$ cat src/rtl/mmcm_drp_reconfig_ctrl.sv
// mmcm_drp_reconfig_ctrl
// ----------------------
// Run-time MMCM reconfiguration sequencer. A start request holds the MMCM in
// reset and walks the preset table selected by cfg_sel. Each entry is
// read-modify-written through the DRP; mask bit 1 keeps the current DRP bit.
// After the last entry the MMCM reset is released and LOCKED is awaited.
//
// Ports
//   clk, reset              : clock (also DCLK), synchronous active-high reset
//   start, cfg_sel          : single-cycle request and preset index (IDLE only)
//   busy, done, error       : status; error is sticky until the next start
//   cfg_active              : last preset that loaded and locked successfully
//   locked_sync             : mmcm_locked after a two-flop synchroniser
//   mmcm_rst, mmcm_locked   : MMCM RST output and asynchronous LOCKED input
//   tbl_addr, tbl_data      : preset table port, data valid one cycle after addr
//   drp_*                   : DRP master port
`timescale 1ns/1ps

module mmcm_drp_reconfig_ctrl #(
    parameter int ENTRIES_PER_CFG = 23,
    parameter int CFG_SEL_W       = 2,
    parameter int TBL_ADDR_W      = 7,
    parameter int RST_HOLD        = 4,
    parameter int DRDY_TIMEOUT    = 64,
    parameter int LOCK_TIMEOUT    = 100000
) (
    input  logic                  clk,
    input  logic                  reset,
    input  logic                  start,
    input  logic [CFG_SEL_W-1:0]  cfg_sel,
    output logic                  busy,
    output logic                  done,
    output logic                  error,
    output logic [CFG_SEL_W-1:0]  cfg_active,
    output logic                  locked_sync,
    output logic                  mmcm_rst,
    input  logic                  mmcm_locked,
    output logic [TBL_ADDR_W-1:0] tbl_addr,
    input  logic [38:0]           tbl_data,
    output logic [6:0]            drp_daddr,
    output logic                  drp_den,
    output logic                  drp_dwe,
    output logic [15:0]           drp_di,
    input  logic [15:0]           drp_do,
    input  logic                  drp_drdy
);

    localparam logic [3:0] S_IDLE      = 4'd0;
    localparam logic [3:0] S_RST_WAIT  = 4'd1;
    localparam logic [3:0] S_FETCH     = 4'd2;
    localparam logic [3:0] S_RD_REQ    = 4'd3;
    localparam logic [3:0] S_RD_WAIT   = 4'd4;
    localparam logic [3:0] S_WR_REQ    = 4'd5;
    localparam logic [3:0] S_WR_WAIT   = 4'd6;
    localparam logic [3:0] S_RELEASE   = 4'd7;
    localparam logic [3:0] S_LOCK_WAIT = 4'd8;
    localparam logic [3:0] S_DONE      = 4'd9;
    localparam logic [3:0] S_ERR       = 4'd10;

    localparam int CNT_MAX = (RST_HOLD > DRDY_TIMEOUT) ? RST_HOLD : DRDY_TIMEOUT;
    localparam int CNT_W   = $clog2(CNT_MAX + 1);
    localparam int LOCK_W  = $clog2(LOCK_TIMEOUT + 1);
    localparam int IDX_W   = (ENTRIES_PER_CFG > 1) ? $clog2(ENTRIES_PER_CFG) : 1;

    logic [3:0]            state_q,      state_d;
    logic [CFG_SEL_W-1:0]  sel_lat_q,    sel_lat_d;
    logic [IDX_W-1:0]      idx_q,        idx_d;
    logic [CNT_W-1:0]      cnt_q,        cnt_d;
    logic [LOCK_W-1:0]     lock_cnt_q,   lock_cnt_d;
    logic                  fetch_ph_q,   fetch_ph_d;
    logic [31:0]           entry_q,      entry_d;     // {mask, data}
    logic                  busy_q,       busy_d;
    logic                  done_q,       done_d;
    logic                  error_q,      error_d;
    logic [CFG_SEL_W-1:0]  cfg_active_q, cfg_active_d;
    logic                  mmcm_rst_q,   mmcm_rst_d;
    logic [TBL_ADDR_W-1:0] tbl_addr_q,   tbl_addr_d;
    logic [6:0]            daddr_q,      daddr_d;
    logic                  den_q,        den_d;
    logic                  dwe_q,        dwe_d;
    logic [15:0]           di_q,         di_d;
    logic                  sync1_q,      sync2_q;

    // Flat table address of entry idx within preset sel, wrapped to the table width.
    function automatic logic [TBL_ADDR_W-1:0] tbl_addr_of(
        input logic [CFG_SEL_W-1:0] sel,
        input logic [IDX_W-1:0]     idx
    );
        logic [31:0] full;
        full = (32'(sel) * 32'(ENTRIES_PER_CFG)) + 32'(idx);
        return full[TBL_ADDR_W-1:0];
    endfunction

    // Next-state and output-register logic of the reconfiguration sequencer.
    always_comb begin
        state_d      = state_q;
        sel_lat_d    = sel_lat_q;
        idx_d        = idx_q;
        cnt_d        = cnt_q;
        lock_cnt_d   = lock_cnt_q;
        fetch_ph_d   = fetch_ph_q;
        entry_d      = entry_q;
        busy_d       = busy_q;
        done_d       = 1'b0;
        error_d      = error_q;
        cfg_active_d = cfg_active_q;
        mmcm_rst_d   = mmcm_rst_q;
        tbl_addr_d   = tbl_addr_q;
        daddr_d      = daddr_q;
        den_d        = 1'b0;
        dwe_d        = 1'b0;
        di_d         = di_q;

        case (state_q)
            S_IDLE: begin
                if (start) begin
                    sel_lat_d  = cfg_sel;
                    busy_d     = 1'b1;
                    error_d    = 1'b0;
                    mmcm_rst_d = 1'b1;
                    cnt_d      = {CNT_W{1'b0}};
                    state_d    = S_RST_WAIT;
                end else begin
                    state_d = S_IDLE;
                end
            end

            S_RST_WAIT: begin
                if (cnt_q == CNT_W'(RST_HOLD - 1)) begin
                    idx_d      = {IDX_W{1'b0}};
                    tbl_addr_d = tbl_addr_of(sel_lat_q, {IDX_W{1'b0}});
                    fetch_ph_d = 1'b0;
                    state_d    = S_FETCH;
                end else begin
                    cnt_d = cnt_q + CNT_W'(1);
                end
            end

            // First FETCH cycle presents the address, second captures the entry.
            S_FETCH: begin
                if (!fetch_ph_q) begin
                    fetch_ph_d = 1'b1;
                end else begin
                    entry_d = tbl_data[31:0];
                    daddr_d = tbl_data[38:32];
                    den_d   = 1'b1;
                    state_d = S_RD_REQ;
                end
            end

            // cnt counts cycles since the enable; the request cycle itself is 0.
            S_RD_REQ: begin
                cnt_d   = CNT_W'(1);
                state_d = S_RD_WAIT;
            end

            // A drdy in the last counted cycle still wins over the timeout.
            S_RD_WAIT: begin
                if (drp_drdy) begin
                    di_d    = (drp_do & entry_q[31:16]) | (entry_q[15:0] & ~entry_q[31:16]);
                    den_d   = 1'b1;
                    dwe_d   = 1'b1;
                    state_d = S_WR_REQ;
                end else if (cnt_q == CNT_W'(DRDY_TIMEOUT - 1)) begin
                    error_d    = 1'b1;
                    mmcm_rst_d = 1'b0;
                    busy_d     = 1'b0;
                    state_d    = S_ERR;
                end else begin
                    cnt_d = cnt_q + CNT_W'(1);
                end
            end

            S_WR_REQ: begin
                cnt_d   = CNT_W'(1);
                state_d = S_WR_WAIT;
            end

            S_WR_WAIT: begin
                if (drp_drdy) begin
                    if (idx_q == IDX_W'(ENTRIES_PER_CFG - 1)) begin
                        mmcm_rst_d = 1'b0;
                        state_d    = S_RELEASE;
                    end else begin
                        idx_d      = idx_q + IDX_W'(1);
                        tbl_addr_d = tbl_addr_of(sel_lat_q, idx_q + IDX_W'(1));
                        fetch_ph_d = 1'b0;
                        state_d    = S_FETCH;
                    end
                end else if (cnt_q == CNT_W'(DRDY_TIMEOUT - 1)) begin
                    error_d    = 1'b1;
                    mmcm_rst_d = 1'b0;
                    busy_d     = 1'b0;
                    state_d    = S_ERR;
                end else begin
                    cnt_d = cnt_q + CNT_W'(1);
                end
            end

            // lock_cnt counts cycles since the reset release cycle.
            S_RELEASE: begin
                lock_cnt_d = LOCK_W'(1);
                state_d    = S_LOCK_WAIT;
            end

            S_LOCK_WAIT: begin
                if (sync2_q) begin
                    done_d       = 1'b1;
                    busy_d       = 1'b0;
                    cfg_active_d = sel_lat_q;
                    state_d      = S_DONE;
                end else if (lock_cnt_q >= LOCK_W'(LOCK_TIMEOUT - 1)) begin
                    error_d    = 1'b1;
                    mmcm_rst_d = 1'b0;
                    busy_d     = 1'b0;
                    state_d    = S_ERR;
                end else begin
                    lock_cnt_d = lock_cnt_q + LOCK_W'(1);
                end
            end

            S_DONE: begin
                state_d = S_IDLE;
            end

            S_ERR: begin
                state_d = S_IDLE;
            end

            default: begin
                busy_d     = 1'b0;
                mmcm_rst_d = 1'b0;
                state_d    = S_IDLE;
            end
        endcase
    end

    // Sequencer state and registered outputs.
    always_ff @(posedge clk) begin
        if (reset) begin
            state_q      <= S_IDLE;
            sel_lat_q    <= {CFG_SEL_W{1'b0}};
            idx_q        <= {IDX_W{1'b0}};
            cnt_q        <= {CNT_W{1'b0}};
            lock_cnt_q   <= {LOCK_W{1'b0}};
            fetch_ph_q   <= 1'b0;
            entry_q      <= 32'd0;
            busy_q       <= 1'b0;
            done_q       <= 1'b0;
            error_q      <= 1'b0;
            cfg_active_q <= {CFG_SEL_W{1'b0}};
            mmcm_rst_q   <= 1'b0;
            tbl_addr_q   <= {TBL_ADDR_W{1'b0}};
            daddr_q      <= 7'd0;
            den_q        <= 1'b0;
            dwe_q        <= 1'b0;
            di_q         <= 16'd0;
        end else begin
            state_q      <= state_d;
            sel_lat_q    <= sel_lat_d;
            idx_q        <= idx_d;
            cnt_q        <= cnt_d;
            lock_cnt_q   <= lock_cnt_d;
            fetch_ph_q   <= fetch_ph_d;
            entry_q      <= entry_d;
            busy_q       <= busy_d;
            done_q       <= done_d;
            error_q      <= error_d;
            cfg_active_q <= cfg_active_d;
            mmcm_rst_q   <= mmcm_rst_d;
            tbl_addr_q   <= tbl_addr_d;
            daddr_q      <= daddr_d;
            den_q        <= den_d;
            dwe_q        <= dwe_d;
            di_q         <= di_d;
        end
    end

    // Two-flop synchroniser for the asynchronous MMCM LOCKED signal.
    always_ff @(posedge clk) begin
        if (reset) begin
            sync1_q <= 1'b0;
            sync2_q <= 1'b0;
        end else begin
            sync1_q <= mmcm_locked;
            sync2_q <= sync1_q;
        end
    end

    assign busy        = busy_q;
    assign done        = done_q;
    assign error       = error_q;
    assign cfg_active  = cfg_active_q;
    assign locked_sync = sync2_q;
    assign mmcm_rst    = mmcm_rst_q;
    assign tbl_addr    = tbl_addr_q;
    assign drp_daddr   = daddr_q;
    assign drp_den     = den_q;
    assign drp_dwe     = dwe_q;
    assign drp_di      = di_q;

endmodule

$ cat config.mk
export PLATFORM = asap7
export DESIGN_NAME = mmcm_drp_reconfig_ctrl
export DESIGN_NICKNAME = d
export VERILOG_FILES = /design/src/rtl/mmcm_drp_reconfig_ctrl.sv
export SDC_FILE = /design/constraint.sdc
export NUM_CORES = 1
export LEC_CHECK = 0
export BUFFER_PORTS_ARGS = -buffer_cell BUFx2_ASAP7_75t_R
export CAP_MARGIN = 0
export CORE_MARGIN = 3
export CORE_UTILIZATION = 40
export CORNER = TC
export CTS_CLUSTER_DIAMETER = 8
export CTS_CLUSTER_SIZE = 30
export DETAILED_ROUTE_END_ITERATION = 10
export SKIP_CTS_REPAIR_TIMING = 1
export SYNTH_ARGS = -nofsm -noshare
export SYNTH_HDL_FRONTEND = slang
export SYNTH_SLANG_ARGS = --single-unit
$ cat constraint.sdc
# times in ps, capacitances in fF
create_clock -name clk -period 1150 [get_ports clk]
set_clock_uncertainty 5 [all_clocks]
set_input_delay 172.5 -clock clk [delete_from_list [all_inputs] [get_ports clk]]
set_output_delay 172.5 -clock clk [all_outputs]
set_load 5 [all_outputs]
==> impl_metrics.toml, run 1 <==
[outcome]
status = "finished, final reports clean"

[cts]
cts_htree_levels = 3
cts_tree = "built"
clk_latency_ps = 68
cts_sinks = 108
clock_path_buffers = 2
path_clk_slew_ps = 31
numCtsBuffers = 9
cts-root-buf = "BUFx4"

[synthesis]
syn_area_per_cell_um2 = 0.125
syn_nets = 700
synth_cells = 635
ys_seq_elements = 108
ys_seq_area_share_pct = 39.5
yosysTopAreaCell = "DFFHQNx1"
ys.flop_type = "DFFHQNx1"
synth.distinct_cells = 30
synth_top_area_share_pct = 39.5
netlist_area_um2 = 79.7
synth_most_common_cell = "DFFHQNx1"
synthTopCellsByCount = "DFFHQNx1 (108), INVx1 (84), NAND2x1 (83), OA211x2 (77), AO21x1 (43)"
yosysWarnings = 1
async_flop_share_pct = 0
synth.top_cells.by_area = "DFFHQNx1 (40%), OA211x2 (11%), NAND2x1 (9.1%), AO21x1 (4.7%), INVx1 (4.6%)"

[detailed_routing]
drtIter0Drc = 128
drt-total-wl_um = 1760
final_antenna_net_count = 0
viasPerCell = 7.00
wl_per_cell_um = 2.17
vias = 5688
drcViolationCount = 0
drt-pass1-iter-count = 4

[worst_setup_path]
cp_max_fo = 79
cp_slowest_cell = "DFFHQNx1"
rr_startpoint = "state_q[1]"
path_delay_family = "simple AND/OR/NAND/NOR gates"
worst_setup_path_end_kind = "flop"
reg2reg_slack_ps = 696
arrival_ps = 502
setup.worst_path.class = "reg2reg"
slowest_delay_ps = 136
worstSetupStartpointType = "flop"
crit_buf_inv = 1
crit_chain = "OR4x1 -> OR2x2 -> BUFx3 -> NAND2x1 -> OA211x2"
rr_worst_depth = 5
reg2reg_to = "entry_q[20]"
cp.required_ps = 1198

[timing]
hold_viol_final = 0
relSlewSlack_pct = 8.34
rsz0062_at_grt = "no"
worst_slew_pin_slew_ps = 293
setup_violations = 0
hold_slack_ps = 43.9
maxSlewViolCount = 0
timing.final.crit_share_pct = 39.5
period_needed_ps = 454
fmax_mhz = 2200
fin_setup_tns_ps = 0

[cells_and_area]
fillCellCount = 1041
fin_area_um2 = 89.0
final_layout_size_suffix_gt1_share_pct = 34.9
antenna_cells = 0
syn_to_final_growth_pct = 11.7
fin_util_pct = 46.0
ff_latch_area_um2 = 31.5
multiInputGateArea_um2 = 41.2
final_net_count = 771

[min_path]
hp-class = "reg2reg"
min_to = "locked_sync"
holdCritStartpoint = "sync1_q"
hold_depth = 1

[grt]
grt_pass1_wl_um = 2700
grt_start_max_net_pins = 80
track_usage_pct = 5.13
grt_pass1_vias = 5246
grt-ovfl-total = 0

[floorplan]
pin_count = 101
core_area_um2 = 193
rows = 51
die_area_um2 = 405
die_w_um = 20.1
start_util_pct = 41.2
fp.dieH_um = 20.1

[power_and_ir_drop]
pwr_density_cell_nw_per_um2 = 3450
max-vdd-ir-drop_v = 0.000763
p_leak_nw = 85.4

[placed_design]
place_area_um2 = 86.9
place_congestion = 0.546
dp_hpwl_um = 1310
port_buffers = 100

[job]
max_cap_viol_count = 0
-- placed cells by master (no fill, tap or decap) --
cell type  count
OA211x2       77
NOR2x1        17
AND3x1        18
BUFx4          9
FAx1           3
AOI21x1       16
XOR2x2         3
OAI21x1       29
AO32x1         1
MAJx2          1
AO21x1        43
AO31x2         1
INVx3          2
AO22x1         1
OR5x1          4
OA31x2         2
AOI211x1       5
BUFx24         2
DFFHQNx1     108
AND4x1         9
OR2x2          9
BUFx2        102
AO21x2         1
AND2x2        16
AOI22x1        2
INVx1         83
OR3x1         24
INVx2          4
OR4x1         16
XNOR2x2        6
OA21x2        12
BUFx3          1
NAND2x1       83
-- routing by layer --
layer | wire, um | GRT usage, % | vias to the layer above
M7 | 0 | 0 | -
M2 | 649 | 10.4 | 3047
M1 | - | - | 2300
M6 | 0 | 0 | 0
M5 | 187 | 3.71 | 0
M3 | 774 | 9.23 | 259
M4 | 147 | 2.02 | 82
-- power breakdown --
part,internal (mW),total (mW),switching (mW)
Combinational,0.0455,0.0980,0.0524
Clock,0.0339,0.0700,0.0362
Sequential,0.127,0.139,0.0119
Total,0.206,0.307,0.100
-- registers in the layout (all words and copies together) (netlist names), 2 cells and up --
register    flops
cfg_active      2
cnt_q           7
tbl_addr        7
lock_cnt_q     17
drp_daddr       7
idx_q           5
drp_di         16
state_q         4
sel_lat_q       2
entry_q        32
-- stage by stage --
| stage | total power, mW | worst slack [ps] | cells |
|---|---|---|---|
| 2_1_floorplan | 0.228 | 767 | 635 |
| 3_3_place_gp | 0.241 | 676 | 797 |
| 3_5_place_dp | 0.242 | 670 | 797 |
| 4_1_cts | 0.309 | 714 | 812 |
| 5_1_grt | 0.317 | 696 | 812 |
| 6_report | 0.307 | 696 | 812 |
-- cell families (layout without fill, tap and decap cells) --
family	after synthesis	after routing	share of synthesized area, %
AO/OA/AOI/OAI	190	190	26.9
XOR/XNOR	9	9	1.81
adder cells (fa/ha/maj)	4	4	0.933
buffers and inverters	128	203	8.75
flip-flops	108	108	39.5
AND/OR/NAND/NOR	196	196	22.1
-- worst max path at each step --
stage                         to         start  cells after the start  slack [ps]
floorplan            tbl_addr[4]  sel_lat_q[1]                     11         767
CTS                  tbl_addr[3]    state_q[1]                      6         714
detailed placement  drp_daddr[5]         reset                      3         670
finish               entry_q[20]    state_q[1]                      5         696
global route         tbl_addr[3]    state_q[1]                      6         696
global placement     tbl_addr[5]      drp_drdy                      6         676
-- layout make-up --
type,count,share of cell area (%)
Multi-Input combinational cell,399,46.3
Sequential cell,108,35.4
Timing Repair Buffer,101,8.29
Inverter,87,4.34
Tap cell,102,3.34
Clock buffer,13,2.18
Clock inverter,2,0.164
Note: power is estimated with default switching activity, not from simulation.
==> run 2: changes to the inputs <==
clock period = 430 ps   (was 1150 ps; I/O delays follow)
==> run 2 against run 1 <==
Cell count rose by 1.2%. Critical path type unchanged. Register-to-register slack got worse by 650 ps. Setup slack got worse by 650 ps. Design area rose by 0.88%. Hold slack got worse by 34 ps. Global-route usage rose by 0.15 points. Largest power group unchanged. Combinational power rose to 2.8 times the previous value. Clock-buffer cell count rose by 1.
==> impl_metrics.toml, run 2 (synthesized netlist as in run 1, its figures left out) <==
[outcome]
status = "finished, final reports clean"

[power_and_ir_drop]
pwr-share-seq_pct = 44.5
p_sw_share_pct = 33.3
p_int_mw = 0.544
switchingPower_mw = 0.271
p_leak_nw = 87.1
max-vdd-ir-drop_v = 0.00313
combPwrFrac_pct = 33.6
pwr-share-clk_pct = 21.9
pwr_density_cell_nw_per_um2 = 9080
p_total_mw = 0.815

[placed_design]
port_buffers = 100
dp_slack_ps = 41.6
place_congestion = 0.550
dp_hpwl_um = 1370

[timing]
setup_violations = 0
fmax_mhz = 2580
relSlewSlack_pct = 45.2
worst_slew_pin_slew_ps = 175
period_needed_ps = 388
maxSlewViolCount = 0
fin_setup_tns_ps = 0
rsz0062_at_grt = "no"
hold_viol_final = 0
timing.final.crit_share_pct = 90.3
fin_ws_ps = 41.8

[worst_setup_path]
reg2reg_to = "tbl_addr[4]"
worst_setup_path_end_kind = "flop"
cp-endpoint = "tbl_addr[4]"
cpMostUsedCell = "FAx1"
timing.critical_path.from = "sel_lat_q[0]"
cp.required_ps = 480
slowest_delay_ps = 67
cp_max_fo = 6
reg2reg_slack_ps = 42
worstSetupStartpointType = "flop"
arrival_ps = 439
setup.worst_path.class = "reg2reg"
crit_chain = "INVx1 -> NAND2x1 -> NAND2x1 -> FAx1 -> FAx1 -> INVx1 -> FAx1 -> XNOR2x2 -> AND2x2 -> XNOR2x2 -> OA211x2"
cp_slowest_cell = "DFFHQNx1"
rr_worst_depth = 11
rr_startpoint = "sel_lat_q[0]"

[cts]
cts-root-buf = "BUFx4"
cts_tree = "built"
path_clk_slew_ps = 30
numCtsBuffers = 9
clk_latency_ps = 68
cts_htree_levels = 3
cts_sinks = 108
clock_path_buffers = 2

[grt]
track_usage_pct = 5.28
grt_start_max_net_pins = 55
grt_pass1_vias = 5308
grt-ovfl-total = 0
grt_pass1_wl_um = 2770
m4_usage_pct = 2.04
grt_use_m3_pct = 9.52
grt_busiest_layer = "M2"
m2_usage_pct = 10.7

[detailed_routing]
drcViolationCount = 0
viasPerCell = 6.95
wl_per_cell_um = 2.17
drtIter0Drc = 141
drt-pass1-iter-count = 4
vias = 5709
final_antenna_net_count = 0
drt-total-wl_um = 1780

[cells_and_area]
top_register = "entry_q"
syn_to_final_growth_pct = 12.7
largest_reg_flops = 32
final_layout_size_suffix_gt1_share_pct = 35.8
antenna_cells = 0
final_common_cell = "DFFHQNx1"
final_net_count = 780
fillCellCount = 1020
final_cell_mix = "DFFHQNx1 (108), BUFx2 (102), INVx1 (83), NAND2x1 (83), OA211x2 (77)"

[job]
max_cap_viol_count = 0

[floorplan]
core_area_um2 = 193
die_w_um = 20.1
pin_count = 101
fp.dieH_um = 20.1
start_util_pct = 41.2
die_area_um2 = 405
rows = 51

[min_path]
hp-class = "in2reg"
==> run 2: how the worst min path moves through the flow <==
| stage | startpoint | to | slack [ps] | cells past startpoint |
|---|---|---|---|---|
| after floorplan | sync1_q | locked_sync | 44 | 1 |
| after global placement | sync1_q | locked_sync | 44 | 1 |
| after detailed placement | sync1_q | locked_sync | 45 | 1 |
| after CTS | mmcm_locked | sync1_q | 6 | 2 |
| after global routing | mmcm_locked | sync1_q | 3 | 2 |
| final | mmcm_locked | sync1_q | 9 | 2 |
==> run 2: power groups by stage <==
stage	Combinational [mW]	Sequential, mW	Clock (mW)
after global routing	0.288	0.365	0.190
after global placement	0.272	0.376	0
after floorplan	0.242	0.367	0
after CTS	0.275	0.363	0.183
final	0.274	0.363	0.179
after detailed placement	0.274	0.377	0
==> run 2: layout make-up <==
cell class / count / area (um2) / area share [%]
Multi-Input combinational cell: 399 / 41.2 / 45.9
Inverter: 87 / 3.86 / 4.30
Sequential cell: 108 / 31.5 / 35.1
Clock inverter: 2 / 0.146 / 0.162
Timing Repair Buffer: 110 / 8.28 / 9.22
Tap cell: 102 / 2.97 / 3.31
Clock buffer: 14 / 1.82 / 2.03
==> run 2: worst max-delay path: cells and delay by family, from the launching register on <==
kind | cells | cell delay, ps
compound gates | 1 | 24
xor+xnor | 2 | 70
fa+ha+maj | 3 | 88
buf+inv | 2 | 56
flops | 1 | 67
simple gates | 3 | 66
==> run 2: layer usage <==
metal	vias up	wire length [um]	part of all wire, %
M1	2319	-	-
M2	3047	665	37
M3	266	787	44
M4	77	143	8.0
M5	0	187	10
M6	0	0	0
M7	-	0	0
==> run 2: stage by stage <==
step / hold WS (ps) / util [%] / cells / cell area, um2
after floorplan: 43.9 / - / 635 / 79.7
after global placement: 44.3 / 45.4 / 806 / 87.8
after detailed placement: 44.8 / 45.4 / 806 / 87.8
after CTS: 5.93 / 46.4 / 822 / 89.8
after global routing: 3.45 / 46.4 / 822 / 89.8
final: 9.47 / 46.4 / 822 / 89.8
==> run 3: changes to the inputs <==
clock period = 374 ps   (was 430 ps; I/O delays follow)
==> run 3 against run 2 <==
Total power grew 12%. Critical path type unchanged. Largest power group unchanged. Hold slack lost 2.6 ps. Cell count grew 0.61%. Largest cell class unchanged. Sequential cell count is the same. Die area is the same. Non-clock buffer count grew 9. Via count shrank 0.72%. Combinational power grew 19%.
==> impl_metrics.toml, run 3 (synthesized netlist as in run 1, its figures left out) <==
[outcome]
status = "finished, final reports clean"

[worst_setup_path]
worstSetupStartpointType = "flop"
arrival_ps = 405
worst_setup_path_end_kind = "flop"
setup.worst_path.class = "reg2reg"
cp_max_fo = 4
cp.required_ps = 424

[cts]
cts_tree = "built"
cts_sinks = 108
cts-root-buf = "BUFx4"
clk_latency_ps = 67
numCtsBuffers = 9
path_clk_slew_ps = 27
cts_htree_levels = 3
clock_path_buffers = 2

[floorplan]
fp.dieH_um = 20.1
core_area_um2 = 193
pin_count = 101
start_util_pct = 41.2
die_w_um = 20.1
rows = 51
die_area_um2 = 405

[timing]
timing.final.crit_share_pct = 94.8
setup_violations = 0
maxSlewViolCount = 0
fin_setup_tns_ps = 0
hold_viol_final = 0
worst_slew_pin_slew_ps = 91.9
relSlewSlack_pct = 71.3
period_needed_ps = 355
rsz0062_at_grt = "no"
fmax_mhz = 2820
hold_slack_ps = 6.82

[detailed_routing]
vias = 5668
drtIter0Drc = 139
wl_m3_um = 791
final_antenna_net_count = 0
wl_m4_um = 127
drt-total-wl_um = 1790
drt-pass1-iter-count = 2
wl_per_cell_um = 2.16
m2_length_um = 686
drcViolationCount = 0
viasPerCell = 6.85

[grt]
grt_pass1_wl_um = 2770
grt_start_max_net_pins = 78
track_usage_pct = 5.26
grt_pass1_vias = 5487
grt-ovfl-total = 0

[placed_design]
dp_hpwl_um = 1380
dp_cells = 814
place_congestion = 0.529
port_buffers = 100

[cells_and_area]
multiInputGateArea_um2 = 41.2
final_net_count = 789
ff_latch_area_um2 = 31.5
final-instance-count-excl-fill = 827
antenna_cells = 0
fillCellCount = 996
final_layout_size_suffix_gt1_share_pct = 36.4
syn_to_final_growth_pct = 13.0
final_common_cell = "DFFHQNx1"
largest_reg_flops = 32
final_cell_mix = "DFFHQNx1 (108), BUFx2 (101), NAND2x1 (83)"
top_register = "entry_q"

[power_and_ir_drop]
p_leak_nw = 87.8
max-vdd-ir-drop_v = 0.00223
pwr_density_cell_nw_per_um2 = 10100

[min_path]
hp-class = "in2reg"

[job]
max_cap_viol_count = 0
## run 3: path summary, 6_finish.rpt
path | cells past startpoint | slack, ps | start | to
min reg2reg | 1 | 41 | sync1_q | locked_sync
max reg2reg | 11 | 19 | sel_lat_q[1] | tbl_addr[4]
max | 11 | 19 | sel_lat_q[1] | tbl_addr[4]
min | 2 | 7 | reset | tbl_addr[0]
## run 3: critical path: stages, from the launching register on
cell and delay, ps:
DFFHQNx1 69, INVx2 16, NAND2x1 14, NAND2x1 21, FAx1 26, FAx1 29, INVx1 18, FAx1 31
XNOR2x2 42, AND2x2 19, XNOR2x2 27, OA211x2 24
## run 3: final cells by class
cell class | instances | share of cell area (%)
Clock buffer | 11 | 1.38
Clock inverter | 1 | 0.130
Inverter | 87 | 4.31
Sequential cell | 108 | 35.0
Tap cell | 102 | 3.30
Multi-Input combinational cell | 399 | 45.8
Timing Repair Buffer | 119 | 10.1
## run 3: metrics by stage
stage	util, %	power [mW]	setup WS, ps	area, um2
6_report	46.6	0.909	19.5	90.0
5_1_grt	46.6	0.942	10.4	90.0
4_1_cts	46.5	0.916	19.5	90.0
3_5_place_dp	45.8	0.756	19.0	88.6
3_3_place_gp	45.8	0.754	25.0	88.6
2_1_floorplan	-	0.700	0.135	79.7
## run 3: where the power goes
part / switching (mW) / internal [mW] / total [mW]
Clock: 0.107 / 0.0619 / 0.169
Sequential: 0.0248 / 0.390 / 0.415
Combinational: 0.176 / 0.149 / 0.325
Total: 0.308 / 0.601 / 0.909
## run 3: layer usage
layer  GRT usage, %  share of wire, %  up-vias
M1                -                 -     2333
M7                0                 0        -
M3             9.61                44      221
M6                0                 0        0
M2             10.8                38     3032
M5             3.45                10        0
M4             2.05               7.1       82
